### src/rtl/noc_input_req_ctrl_pkg.sv
// Shared definitions for the input-port requester: port count, FSM states and
// the layout of a buffered flit entry.
package noc_input_req_ctrl_pkg;

  // Highest output-port index; masks are PORT+1 bits wide.
  localparam int PORT  = 4;
  localparam int NPORT = PORT + 1;

  typedef enum logic [1:0] {
    ST_EMPTY = 2'd0,
    ST_LOAD  = 2'd1,
    ST_REQ   = 2'd2
  } state_e;

  // Flit entry layout, MSB first: {multi, dst[NPORT-1:0], data[data_w-1:0]}.
  function automatic int ent_w(input int data_w);
    return data_w + NPORT + 1;
  endfunction

endpackage

### src/rtl/noc_sync_fifo.sv
// Small synchronous FIFO with wrapping pointers and an occupancy counter.
module noc_sync_fifo #(
  parameter int DEPTH = 4,
  parameter int W     = 8
) (
  input  logic                     clk,
  input  logic                     rst_,
  input  logic                     push,
  input  logic                     pop,
  input  logic [W-1:0]             wdata,
  output logic [W-1:0]             rdata,
  output logic                     full,
  output logic                     empty,
  output logic [$clog2(DEPTH):0]   count
);
  localparam int AW = $clog2(DEPTH);

  logic [DEPTH-1:0][W-1:0] mem;
  logic [AW-1:0]           wr_ptr, rd_ptr;
  logic                    do_push, do_pop;

  // A push while full is dropped even if a pop happens the same cycle.
  assign full    = (count == (AW+1)'(DEPTH));
  assign empty   = (count == '0);
  assign do_push = push && !full;
  assign do_pop  = pop && !empty;
  assign rdata   = mem[rd_ptr];

  // Storage array; contents are don't-care until written.
  always_ff @(posedge clk) begin
    if (do_push) mem[wr_ptr] <= wdata;
  end

  // Pointers wrap naturally at DEPTH (power of two); count tracks occupancy.
  always_ff @(posedge clk or negedge rst_) begin
    if (!rst_) begin
      wr_ptr <= '0;
      rd_ptr <= '0;
      count  <= '0;
    end else begin
      if (do_push) wr_ptr <= wr_ptr + AW'(1);
      if (do_pop)  rd_ptr <= rd_ptr + AW'(1);
      unique case ({do_push, do_pop})
        2'b10:   count <= count + (AW+1)'(1);
        2'b01:   count <= count - (AW+1)'(1);
        default: count <= count;
      endcase
    end
  end

endmodule

### src/rtl/noc_input_req_ctrl.sv
// Input-port requester: buffers flits, raises unicast/multicast requests toward
// each destination output arbiter, fires granted outputs and retires the head
// once every destination in its mask has been served.
module noc_input_req_ctrl
  import noc_input_req_ctrl_pkg::*;
#(
  parameter int DEPTH  = 4,
  parameter int DATA_W = 32,
  parameter int AGE_W  = 8
) (
  input  logic              clk,
  input  logic              rst_,
  input  logic              in_valid,
  output logic              in_ready,
  input  logic [DATA_W-1:0] in_data,
  input  logic [NPORT-1:0]  in_dst,
  input  logic              in_multi,
  output logic [NPORT-1:0]  u_req,
  output logic [NPORT-1:0]  m_req,
  input  logic [NPORT-1:0]  grt,
  output logic [DATA_W-1:0] out_data,
  output logic [NPORT-1:0]  out_fire,
  output logic [AGE_W-1:0]  head_age,
  output logic              err_grant
);
  localparam int EW = ent_w(DATA_W);
  localparam int CW = $clog2(DEPTH) + 1;

  state_e             state, state_nxt;
  logic [NPORT-1:0]   pending;
  logic [EW-1:0]      fifo_wdata, fifo_rdata;
  logic               fifo_full, fifo_empty;
  logic [CW-1:0]      fifo_count;

  logic               accept, push, drop, retire, stray, in_req;
  logic               head_multi;
  logic [NPORT-1:0]   head_dst, served, remain;
  logic [DATA_W-1:0]  head_data;

  assign in_ready   = !fifo_full;
  assign accept     = in_valid && in_ready;
  // An empty destination mask can never be served, so it is never buffered.
  assign push       = accept && (in_dst != '0);
  assign drop       = accept && (in_dst == '0);
  assign fifo_wdata = {in_multi, in_dst, in_data};

  assign head_multi = fifo_rdata[EW-1];
  assign head_dst   = fifo_rdata[EW-2 -: NPORT];
  assign head_data  = fifo_rdata[DATA_W-1:0];

  // The arbiter is combinational, so grants are consumed in the cycle they arrive.
  assign in_req = (state == ST_REQ);
  assign served = in_req ? (grt & pending) : '0;
  assign remain = pending & ~served;
  assign retire = in_req && (remain == '0);
  assign stray  = in_req && ((grt & ~pending) != '0);

  noc_sync_fifo #(.DEPTH(DEPTH), .W(EW)) u_fifo (
    .clk   (clk),
    .rst_  (rst_),
    .push  (push),
    .pop   (retire),
    .wdata (fifo_wdata),
    .rdata (fifo_rdata),
    .full  (fifo_full),
    .empty (fifo_empty),
    .count (fifo_count)
  );

  // State register.
  always_ff @(posedge clk or negedge rst_) begin
    if (!rst_) state <= ST_EMPTY;
    else       state <= state_nxt;
  end

  // Next-state: a fresh head always passes through LOAD, giving one bubble.
  always_comb begin
    state_nxt = state;
    unique case (state)
      ST_EMPTY: if (push || !fifo_empty) state_nxt = ST_LOAD;
      ST_LOAD:  state_nxt = ST_REQ;
      ST_REQ:   if (retire)
                  state_nxt = ((fifo_count > CW'(1)) || push) ? ST_LOAD : ST_EMPTY;
      default:  state_nxt = ST_EMPTY;
    endcase
  end

  // Request/fire outputs come from registered state only; grt only gates fire.
  always_comb begin
    u_req    = '0;
    m_req    = '0;
    out_data = '0;
    out_fire = served;
    if (in_req) begin
      out_data = head_data;
      if (head_multi) m_req = pending;
      else            u_req = pending;
    end
  end

  // Remaining-destination mask: loaded from the head, shrinks as outputs are served.
  always_ff @(posedge clk or negedge rst_) begin
    if (!rst_)                  pending <= '0;
    else if (state == ST_LOAD)  pending <= head_dst;
    else if (in_req)            pending <= remain;
  end

  // Head wait counter: counts unserved REQ cycles, saturating, held on partial service.
  always_ff @(posedge clk or negedge rst_) begin
    if (!rst_)
      head_age <= '0;
    else if (state == ST_LOAD)
      head_age <= '0;
    else if (in_req && (served == '0) && (head_age != '1))
      head_age <= head_age + AGE_W'(1);
  end

  // Sticky error: stray grant bit or a dropped empty-mask flit.
  always_ff @(posedge clk or negedge rst_) begin
    if (!rst_)              err_grant <= 1'b0;
    else if (stray || drop) err_grant <= 1'b1;
  end

endmodule

### config.mk
export PLATFORM = ihp-sg13g2
export DESIGN_NAME = noc_input_req_ctrl
export DESIGN_NICKNAME = d
export VERILOG_FILES = /design/src/rtl/noc_input_req_ctrl_pkg.sv /design/src/rtl/noc_sync_fifo.sv /design/src/rtl/noc_input_req_ctrl.sv
export SDC_FILE = /design/constraint.sdc
export NUM_CORES = 1
export LEC_CHECK = 0
export BUFFER_PORTS_ARGS = -buffer_cell sg13g2_buf_4
export CORE_AREA = 18 18 265 268
export CTS_CLUSTER_DIAMETER = 150
export DETAILED_ROUTE_END_ITERATION = 12
export DIE_AREA = 0 0 283 286
export SLEW_MARGIN = 20
export SYNTH_ARGS = -nofsm -noshare
export SYNTH_HDL_FRONTEND = slang
export SYNTH_SLANG_ARGS = --single-unit
### constraint.sdc
create_clock -name clk -period 3.66 [get_ports clk]
set_input_delay 0.366 -clock clk [delete_from_list [all_inputs] [get_ports clk]]
set_output_delay 0.366 -clock clk [all_outputs]
set_load 0.005 [all_outputs]
==> Yosys cells after proc, flatten, opt, wreduce, memory -nomap -nowiden <==
Cells that the tools add are included.
{ "totals": {"elab_cells": 79, "reg_bits": 175, "in_bits": 46, "output_inout_bits": 57} }
{ "op_classes": {"bitwise_logic": 5, "magnitude_cmp": 4, "n_eq_ne": 8, "reduce_logical": 26, "muxes": 20, "add_sub_neg": 5} }
{ "ops": {"columns": ["cell", "count"], "rows": [
  ["$bwmux W152", 1],
  ["$bmux W38 S2", 1],
  ["$demux W38 S2", 1],
  ["$mux W38", 2],
  ["$mux W5", 7],
  ["$mux W32", 1],
  ["$mux W8", 2],
  ["$and A5 B5 Y5", 3],
  ["$logic_not A5 Y1", 3],
  ["$logic_and A1 B1 Y1", 10],
  ["$not A5 Y5", 2],
  ["$reduce_bool A5 Y1", 2],
  ["$add A8 B1 Y8 const B", 1],
  ["$ne A8 B8 Y1 const B", 1],
  ["$lt A2 B3 Y1 const B", 2],
  ["$pmux W2 S3", 1],
  ["$pmux W3 S2", 1],
  ["$reduce_bool A2 Y1", 3],
  ["$add A2 B1 Y2 const B", 2],
  ["$eq A2 B1 Y1 const B", 2],
  ["$eq A2 B2 Y1 const B", 2],
  ["$mux W2", 2],
  ["$add A3 B1 Y3 const B", 1],
  ["$eq A3 B3 Y1 const B", 1],
  ["11 further kinds", 14]
]} }

==> Logic depth before layout (Yosys ltp) <==
Gate-level depths: netlist of the first run.
{ "logic_depth": {"ltp_word": 9, "mapped_depth": 10, "mapped_depth_nobuf": 5} }

==> Cells and area by module <==
Synthesis of the first run repeated with hierarchy kept, for this count alone.
{ "unflattened": {"hier_cells": 583, "hier_area_um2": 15240.7} }
{ "modules_own_cells": {"columns": ["module", "instances", "area_per_inst_um2", "cells_each", "seq_area_each_um2"], "rows": [
  ["noc_sync_fifo", 1, 13138.1, 421, 7789.2],
  ["noc_input_req_ctrl", 1, 2102.7, 162, 783.8]
]} }

==> Worst setup path after synthesis of the first run <==
OpenSTA, ideal clock, no wires.
{ "synth_timing": {"kind": "reg2out", "from": "register u_fifo.rd_ptr[0]", "to": "output out_data[23]", "path_stages_with_launch": 6, "arrival_time_ps": 1070, "path_slack_ps": 2224, "required_time_ps": 3294, "cell_sequence": "dfrbpq_1 buf_1 buf_2 buf_2 mux4_1 and2_1"} }
{ "synth_between": {"elab_chain_len": 3} }
{ "synth_lines": {"columns": ["item", "line", "source"], "rows": [
  ["from (decl)", "noc_sync_fifo.sv:19", "logic [AW-1:0] wr_ptr, rd_ptr;"],
  ["from (signal assigned)", "noc_sync_fifo.sv:42", "if (do_pop) rd_ptr <= rd_ptr + AW'(1);"],
  ["$bmux W38 S2", "noc_sync_fifo.sv:27", "assign rdata = mem[rd_ptr];"],
  ["$mux W38 (implied by the code)", "noc_sync_fifo.sv:27", null],
  ["$mux W32", "noc_input_req_ctrl.sv:94", "if (in_req) begin"],
  ["to (decl)", "noc_input_req_ctrl.sv:21", "output logic [DATA_W-1:0] out_data,"]
]} }
Every way passes these cells. The select of a mux whose other input is x is not followed.

==> Final worst setup path of the first run <==
{ "layout_timing": {"from": "register u_fifo.rd_ptr[0]", "to": "output out_data[20]"} }
The elaborated chain is that of the path after synthesis.

==> results by stage, run 1 <==
Cells and area:
- The number of nets in the final layout is 941.
- In the final layout, the share of cells above drive strength 1 is 17.8%.
- The final instance area is 19000 um2.
- Cells fill 31.3% of the core in the end.
- The area growth from synthesis to layout is 25.6%.
- Counting the fill cells in the layout gives 3853.
- The number of diodes added for antenna fixing is 0.

Floorplanning:
- The flow inserted 0 tap cells.
- The die height is 286 um.
- The width of the die is 283 um.
- The die covers 80900 um2.
- The top-level port count is 103.
- In this run the standard cell core region covers 60600 um2.
- The initial standard-cell utilization of the core is 24.9%.
- The initialized floorplan defines 65 standard-cell rows.

Pwr:
- The largest voltage drop on the vdd net is 5.18 mV.
- The net load switching power is 1850 uW.
- The logic gate share of total power is 26.9%.
- Of the total power, the clock network draws 23.0%.
- Summed over all cells, the static leakage comes to 2.74 uW.
- The switching power as a share of total power is 21.8%.
- The part of the total power dissipated in sequential elements is 50.0%.
- The cell area power density is 446 nW/um2.
- The internal power of the cells totals 6610 uW.

Job:
- The count of max-cap constraint violations is 0.

GRT:
- Entering global routing, the biggest net connects 17 pins.
- The number of antenna violations at the first check in global routing is 0.
- For this run, the total global-route usage over all layers was measured as 4.71%.
- The first global-routing pass estimated 43000 um of wire.
- Global routing finished with a remaining overflow of 0.
- The via count of the first global-routing pass came to 5841.

Clock tree:
- The clock net in this run drives a total of 175 sinks.
- Post-CTS timing repair inserted 0 buffers for setup.
- Post-CTS repair changed the size of 0 cells.
- The number of CTS-inserted buffers is 49.
- Clock tree synthesis selected as its root buffer the cell sg13g2_buf_8.
- After clock tree synthesis, the clock-pin slew on the worst setup and hold paths is 0.03 ns.
- The clock reaches the later pin of the worst-skew pair after 0.38 ns.
- The cts-stage hold buffer count is 0.
- The maximum buffer depth of the clock tree is 3.
- TritonCTS built the clock tree.
- The H-tree level count is 5.

Yosys:
- The sequential-to-total area share from yosys stat is 56.8%.
- The flip-flop and latch count after synthesis is 175.
- The post-synthesis cell count is 589.
- For this run, the leading register cell type out of synthesis is sg13g2_dfrbpq_1.
- By area the synthesized netlist is led by sg13g2_dfrbpq_1 (57%), sg13g2_mux2_1 (18%), sg13g2_mux4_1 (9.6%).
- sg13g2_dfrbpq_1 is the most common cell in the netlist.
- The average cell area after synthesis is 25.6 um2.
- The synthesized design devotes to its leading area cell type 56.8% of total area.
- In this run, distinct cell masters in the synthesized netlist total 33.
- After synthesis the cells add up to 15100 um2.
- The commonest cells after synthesis are sg13g2_dfrbpq_1 (175), sg13g2_mux2_1 (150), sg13g2_and2_1 (42), sg13g2_mux4_1 (38), sg13g2_inv_1 (24).
- The library cell with the largest summed area after synthesis is sg13g2_dfrbpq_1.
- The synthesis warning total is 1.

Critical path:
- STA classifies the critical path endpoint as an output port.
- The required arrival time at the worst endpoint is 3.29 ns.
- The maximum fanout along the worst path is 8.
- The worst register-to-register path ends at u_fifo.mem[108]$_DFFE_PP_.
- The critical path arrival is 2.00 ns.
- In this run the register-to-register setup slack is 1.61 ns.
- The worst register-to-register path has a depth of 7.
- The origin of the critical flop-to-flop path is u_fifo.count[0]$_DFFE_PN0P_.
- The startpoint-to-endpoint class of the critical path is reg -> out.
- The critical path startpoint category is a register.

Routing:
- The first-pass detailed-route iteration total is 4.
- The average detailed-routed wire length per instance is 31.3 um.
- The routed design has 28400 um of wire.
- The count of unresolved DRC violations after routing is 0.
- Dividing the detail-routed via count by the number of cells gives 5.60.
- The total number of vias is 5088.
- For this block, the initial DRC count from the detailed router was 218.
- In this run the remaining antenna-violating nets after routing total 0.

Timing:
- Of the available clock period, the critical path in the final layout requires 64.6%.
- The clock tree skew after final layout is 0.00566 ns.
- The max-fanout violation count came to 1.
- The final worst-path setup slack is 1.29 ns.
- The final count of pins violating max slew is 0.
- The final-layout worst hold slack is 0.188 ns.
- The actual transition at the worst max-transition pin is 0.559 ns.
- The remaining max-slew budget at the tightest pin is 77.7%.
- The shortest clock period the worst path allows after layout is 2.37 ns.
- Setup repair after global routing left no endpoint under its margin.
- The count of endpoints failing hold in the final timing report is 0.
- Setup total negative slack on the finished layout was measured at 0 ns.
- Setup violations remaining at the end of the flow were counted as 0.
- Derived from the worst setup path, the maximum achievable clock frequency is 0.423 GHz.

Run status:
- The checks that failed: fanout limit.
- The run finished, with violations left.

Worst hold path:
- The tightest min-delay check is of the in -> async type.

Placed design:
- The congestion estimate from routability-driven global placement came to 0.507.
- OpenSTA, run right after detailed placement, puts the worst setup slack at 1.43 ns.
- In this run the tool buffered the top-level ports with 102 buffer cells.
- Once placement finished, the instance area stood at 17400 um2.
- The detailed-placement wirelength estimate is 21600 um.
-- per-layer routing --
layer   global-route usage [%]  share of wire [%]  wire length (um)  vias up
Metal2                    10.9                 52             14700     2308
Metal5                       0                  0                 0        -
Metal1                       -                  -                 -     2757
Metal3                    8.21                 48             13600       23
Metal4                       0               0.32                91        0
-- worst max-delay path, cell delays in order (launching register included) --
cell and delay [ns]:
sg13g2_dfrbpq_1 0.39, sg13g2_buf_2 0.31, sg13g2_buf_1 0.41, sg13g2_mux4_1 0.35, sg13g2_and2_1 0.10, sg13g2_buf_4 0.07
-- power by group through the flow --
| stage | combinational (uW) | sequential (uW) | clock [uW] |
|---|---|---|---|
| CTS | 2330 | 4250 | 1980 |
| finish | 2280 | 4230 | 1950 |
| global route | 2500 | 4310 | 2070 |
| detailed placement | 2320 | 4270 | 0 |
| global placement | 2300 | 4250 | 0 |
| floorplan | 1840 | 4090 | 0 |
-- how the worst max path moves through the flow --
stage | to | slack (ns) | from
3_3_place_gp | u_fifo.mem[77]$_DFFE_PP_ | 1.48 | in_dst[1]
4_1_cts | out_data[20] | 1.20 | u_fifo.rd_ptr[0]$_DFFE_PN0P_
6_report | out_data[20] | 1.29 | u_fifo.rd_ptr[0]$_DFFE_PN0P_
3_5_place_dp | u_fifo.mem[108]$_DFFE_PP_ | 1.43 | in_dst[1]
2_1_floorplan | out_data[23] | 2.22 | u_fifo.rd_ptr[0]$_DFFE_PN0P_
5_1_grt | out_data[20] | 1.13 | u_fifo.rd_ptr[0]$_DFFE_PN0P_
-- registers in the layout (all words and copies together), names as in the netlist --
signal and flops:
pending 5, state 2, u_fifo.wr_ptr 2, head_age 8, u_fifo.mem 152, u_fifo.rd_ptr 2, u_fifo.count 3, err_grant 1
-- final cells by class --
type                       count  area [um2]  area share, %
timing repair buffer         148        1820           9.62
clock buffer                  49        1500           7.94
tie                          152        1100           5.82
clock inverter                15        81.6          0.431
inverter                      24         131          0.689
multi-input combinational    345        5740           30.3
sequential                   175        8570           45.2
-- stage by stage --
stage	total power (uW)	instances
6_report	8460	908
5_1_grt	8880	908
4_1_cts	8560	908
3_5_place_dp	6580	844
3_3_place_gp	6550	844
2_1_floorplan	5920	740
-- cell usage in the layout (no fill, tap or decap) --
| master | instances |
|---|---|
| sg13g2_and3_1 | 3 |
| sg13g2_buf_4 | 102 |
| sg13g2_buf_1 | 41 |
| sg13g2_tiehi | 152 |
| sg13g2_and2_1 | 42 |
| sg13g2_mux2_1 | 150 |
| sg13g2_nand2_2 | 2 |
| sg13g2_nand2_1 | 11 |
| sg13g2_o21ai_1 | 12 |
| sg13g2_a21oi_1 | 4 |
| sg13g2_xnor2_1 | 11 |
| sg13g2_nor3_1 | 6 |
| sg13g2_nand3b_1 | 3 |
| sg13g2_mux4_1 | 38 |
| sg13g2_a22oi_1 | 3 |
| sg13g2_nand2b_2 | 1 |
| sg13g2_nor4_1 | 2 |
| sg13g2_buf_16 | 16 |
| sg13g2_inv_1 | 39 |
| sg13g2_xor2_1 | 1 |
| sg13g2_nor4_2 | 2 |
| sg13g2_nand3_1 | 3 |
| sg13g2_a221oi_1 | 10 |
| sg13g2_nor2_2 | 1 |
| sg13g2_nor2_1 | 21 |
| sg13g2_buf_2 | 5 |
| sg13g2_nor2b_1 | 8 |
| sg13g2_buf_8 | 33 |
| sg13g2_nand2b_1 | 3 |
| sg13g2_or2_1 | 1 |
| sg13g2_a21o_1 | 1 |
| sg13g2_dfrbpq_1 | 175 |
| sg13g2_nand4_1 | 6 |
-- logic make-up (layout without fill, tap and decap cells) --
family / after synthesis / in the layout / synth area share, %
xor gates and xnor gates: 12 / 12 / 1.15
muxes: 188 / 188 / 27.6
and+or+nand+nor: 115 / 115 / 7.01
other: 1 / 152 / 0.0481
DFF: 175 / 175 / 56.8
AOI/OAI and AO/OA: 30 / 30 / 2.22
buffers and inverters: 68 / 236 / 5.14
Note: power is estimated with default switching activity, not from simulation.
==> run 2, diff against run 1 <==
clock period = 2 ns   (was 3.66 ns; I/O delays follow)
==> run 2 against run 1 <==
  * The run still ends with fanout limit unresolved
  * Count of clock-buffer cells in the layout stayed put
  * Register-to-register slack worse by 1.2 ns
  * Setup slack worse by 1.1 ns
  * Total power is 84% higher
  * Non-clock buffer count is 38 higher
  * Clock power is 83% higher
  * Critical endpoint is now out_data[2]
  * Hold slack worse by 0.16 ns
  * Critical path depth stayed put
  * Sequential power is 83% higher
  * First-iteration DRC count is 0.92% lower
  * Combinational power is 87% higher
  * Design area is 3.4% higher
  * Highest routed layer unchanged
==> results by stage, run 2 (synthesis gave the netlist of run 1 again) <==
Cells and area:
- More flip-flops sit in one register than any other, and that register is u_fifo.mem.
- The number of nets in the final layout is 979.
- The number of diodes added for antenna fixing is 0.
- Of the cells placed in the final design, the portion with a size suffix greater than 1 is 19.6%.
- In the layout the commonest cells are sg13g2_dfrbpq_1 (175), sg13g2_tiehi (152), sg13g2_mux2_1 (150), sg13g2_buf_4 (110), sg13g2_and2_1 (42).
- The largest registers in the layout are u_fifo.mem (152), head_age (8), pending (5).
- The sequential cells in the finished layout cover a total of 8570 um2.
- The register with the most flip-flops in the layout has 152 of them.
- Fill cells in the final layout number 3835.
- Measured on the finished design, the core utilization comes to 32.3%.
- The multi-input gate area in the final layout is 5740 um2.
- The area growth from synthesis to layout is 29.9%.
- The final cell count without fillers is 946.
- Leaving out fill and tap cells, the most frequent cell in the layout is sg13g2_dfrbpq_1.

Timing:
- Setup violations remaining at the end of the flow were counted as 0.
- The part of the cycle the worst path needs is 88.7%.
- The final setup TNS is 0 ns.
- The actual transition at the worst max-transition pin is 0.413 ns.
- Setup repair after global routing left no endpoint under its margin.
- The max-fanout violation count is 1.
- The clock tree skew after final layout is 0.00740 ns.
- For this run, the top clock speed supported by timing is 0.563 GHz.
- The shortest clock period the worst path allows after layout is 1.77 ns.
- The count of endpoints failing hold in the final timing report is 0.
- The worst pin sits at a relative slew slack of 83.5%.
- Across all hold checks on the routed design, the worst slack comes to 0.0257 ns.
- The final count of pins violating max slew came to 0.

Clock tree:
- No sink is reached through more buffers than the 3 on the longest clock path.
- At the later pin of the worst-skew pair, clock insertion delay measures 0.38 ns.
- TritonCTS built the clock tree.
- The number of buffers added for setup after CTS is 0.
- The clock tree root buffer cell is sg13g2_buf_8.
- The clock input transition at the sequential cells of the worst setup and hold paths is 0.03 ns.
- The sink count of the clock tree is 175.
- The cts-stage hold buffer count is 19.
- The H-tree was split into 5 levels.
- The number of cells upsized or downsized after cts is 0.
- The number of clock buffers added by TritonCTS is 49.

Pwr:
- The largest voltage drop on the vdd net is 10.1 mV.
- Overall power consumption after layout is estimated at 15600 uW.
- For this design the static power due to leakage is 2.72 uW.
- The cell area power density is 796 nW/um2.

GRT:
- The via count of the first global-routing pass is 5848.
- The global-route usage over all layers is 4.75%.
- The remaining global-route overflow is 0.
- Entering global routing, the biggest net connects 17 pins.
- The wire length of the first global-routing pass is 43100 um.
- The number of antenna violations at the first check in global routing is 0.

Critical path:
- The sort of element at the end of the critical path is an output port.
- STA classifies the critical path startpoint as a register.
- For the worst setup path, the data required time is 1.80 ns.
- The origin of the critical flop-to-flop path is u_fifo.count[0]$_DFFE_PN0P_.
- The critical path arrival is 1.57 ns.
- The delay of the slowest cell on the worst path is 0.28 ns.
- Traced cell by cell, the critical path runs through nor2b_1 > buf_2 > buf_1 > and2_1 > buf_4.
- The startpoint-to-endpoint class of the critical path is reg -> out.
- The setup check on the worst reg-to-reg path leaves a slack of 0.38 ns.
- In this run the critical register-to-register path is captured at u_fifo.mem[140]$_DFFE_PP_.
- The depth of the worst register-to-register path is 6.
- The library cell contributing the largest single delay on the critical path is sg13g2_nor2b_1.
- The maximum fanout along the worst path is 8.

Floorplanning:
- During tapcell insertion the tool placed 0 well taps.
- The core region is 60600 um2.
- In this run the count of I/O pins placed on the die edge is 103.
- In this run the horizontal extent of the chip is 283 um.
- The initial standard-cell utilization of the core is 24.9%.
- The number of standard-cell rows in the floorplan is 65.
- The floorplan step defined a die boundary enclosing 80900 um2.
- From bottom edge to top edge, the die measures 286 um.

Routing:
- The count of unresolved DRC violations after routing is 0.
- The first detailed-routing pass ran for 4 iterations.
- The vias per cell is 5.43.
- Dividing the detail-routed wire length by the instance count gives 30.1 um.
- The total number of vias is 5140.
- The final routed wirelength across all metal layers is 28500 um.
- The count of nets left with antenna violations once routing finished came out at 0.
- The violation count after the first detailed-route iteration is 216.

Worst hold path:
- The cell count of the worst hold path is 2.
- The beginning of the worst hold path is in_dst[1].
- The hold-critical path endpoint is u_fifo.mem[71]$_DFFE_PP_.
- In this run the worst hold path is classified as in -> reg.

Placed design:
- The routability congestion estimate from global placement is 0.503.
- Counting tap cells, the placed design contains a total of 852 instances.
- The detailed-placement wirelength estimate is 21000 um.
- Port buffering added 102 buffers.

Run status:
- The run finished, with violations left.
- The checks that failed: fanout limit.

Job:
- The count of max-cap constraint violations is 0.
-- run 2: cell types whose count changed in the layout (fill, tap and decap cells not counted), sizes merged --
cell and change:
buf +8, dlygate4sd3 +30
-- run 2: area by class of cell --
| type | count | area share (%) |
|---|---|---|
| Inverter | 24 | 0.666 |
| Multi-Input combinational cell | 345 | 29.3 |
| Sequential cell | 175 | 43.7 |
| Clock buffer | 49 | 7.67 |
| Tie cell | 152 | 5.63 |
| Timing Repair Buffer | 186 | 12.6 |
| Clock inverter | 15 | 0.417 |
-- run 2: worst max path at each step --
| stage | start | to | slack [ns] | cells past startpoint |
|---|---|---|---|---|
| 2_1_floorplan | u_fifo.rd_ptr[0]$_DFFE_PN0P_ | out_data[23] | 0.73 | 5 |
| 3_3_place_gp | in_dst[4] | u_fifo.mem[100]$_DFFE_PP_ | 0.37 | 7 |
| 3_5_place_dp | in_dst[4] | u_fifo.mem[102]$_DFFE_PP_ | 0.34 | 7 |
| 4_1_cts | state[0]$_DFFE_PN0P_ | out_data[2] | 0.1 | 5 |
| 5_1_grt | state[0]$_DFFE_PN0P_ | out_data[2] | 0.003 | 5 |
| 6_report | state[0]$_DFFE_PN0P_ | out_data[2] | 0.23 | 5 |
-- run 2: where the power goes --
part | internal [uW] | switching (uW)
logic | 2730 | 1550
registers | 7070 | 680
clock network | 2400 | 1170
total | 12200 | 3390
-- run 2: layer usage --
metal | vias up | part of all wire, % | GRT usage [%] | wire [um]
Metal4 | 0 | 0.35 | 0 | 101
Metal3 | 21 | 46 | 8.08 | 13200
Metal2 | 2272 | 53 | 11.2 | 15200
Metal1 | 2847 | - | - | -
Metal5 | - | 0 | 0 | 0
-- run 2: critical path, delay by kind of cell, from the launching register on --
family / cells / cell delay (ns)
and+or+nand+nor: 2 / 0.42
buffers and inverters: 3 / 0.56
DFF: 1 / 0.21
-- run 2: metrics by stage --
| step | area [um2] | worst slack, ns |
|---|---|---|
| global route | 19600 | 0.00295 |
| finish | 19600 | 0.225 |
| global placement | 17500 | 0.368 |
| floorplan | 16200 | 0.730 |
| CTS | 19400 | 0.0999 |
| detailed placement | 17500 | 0.343 |
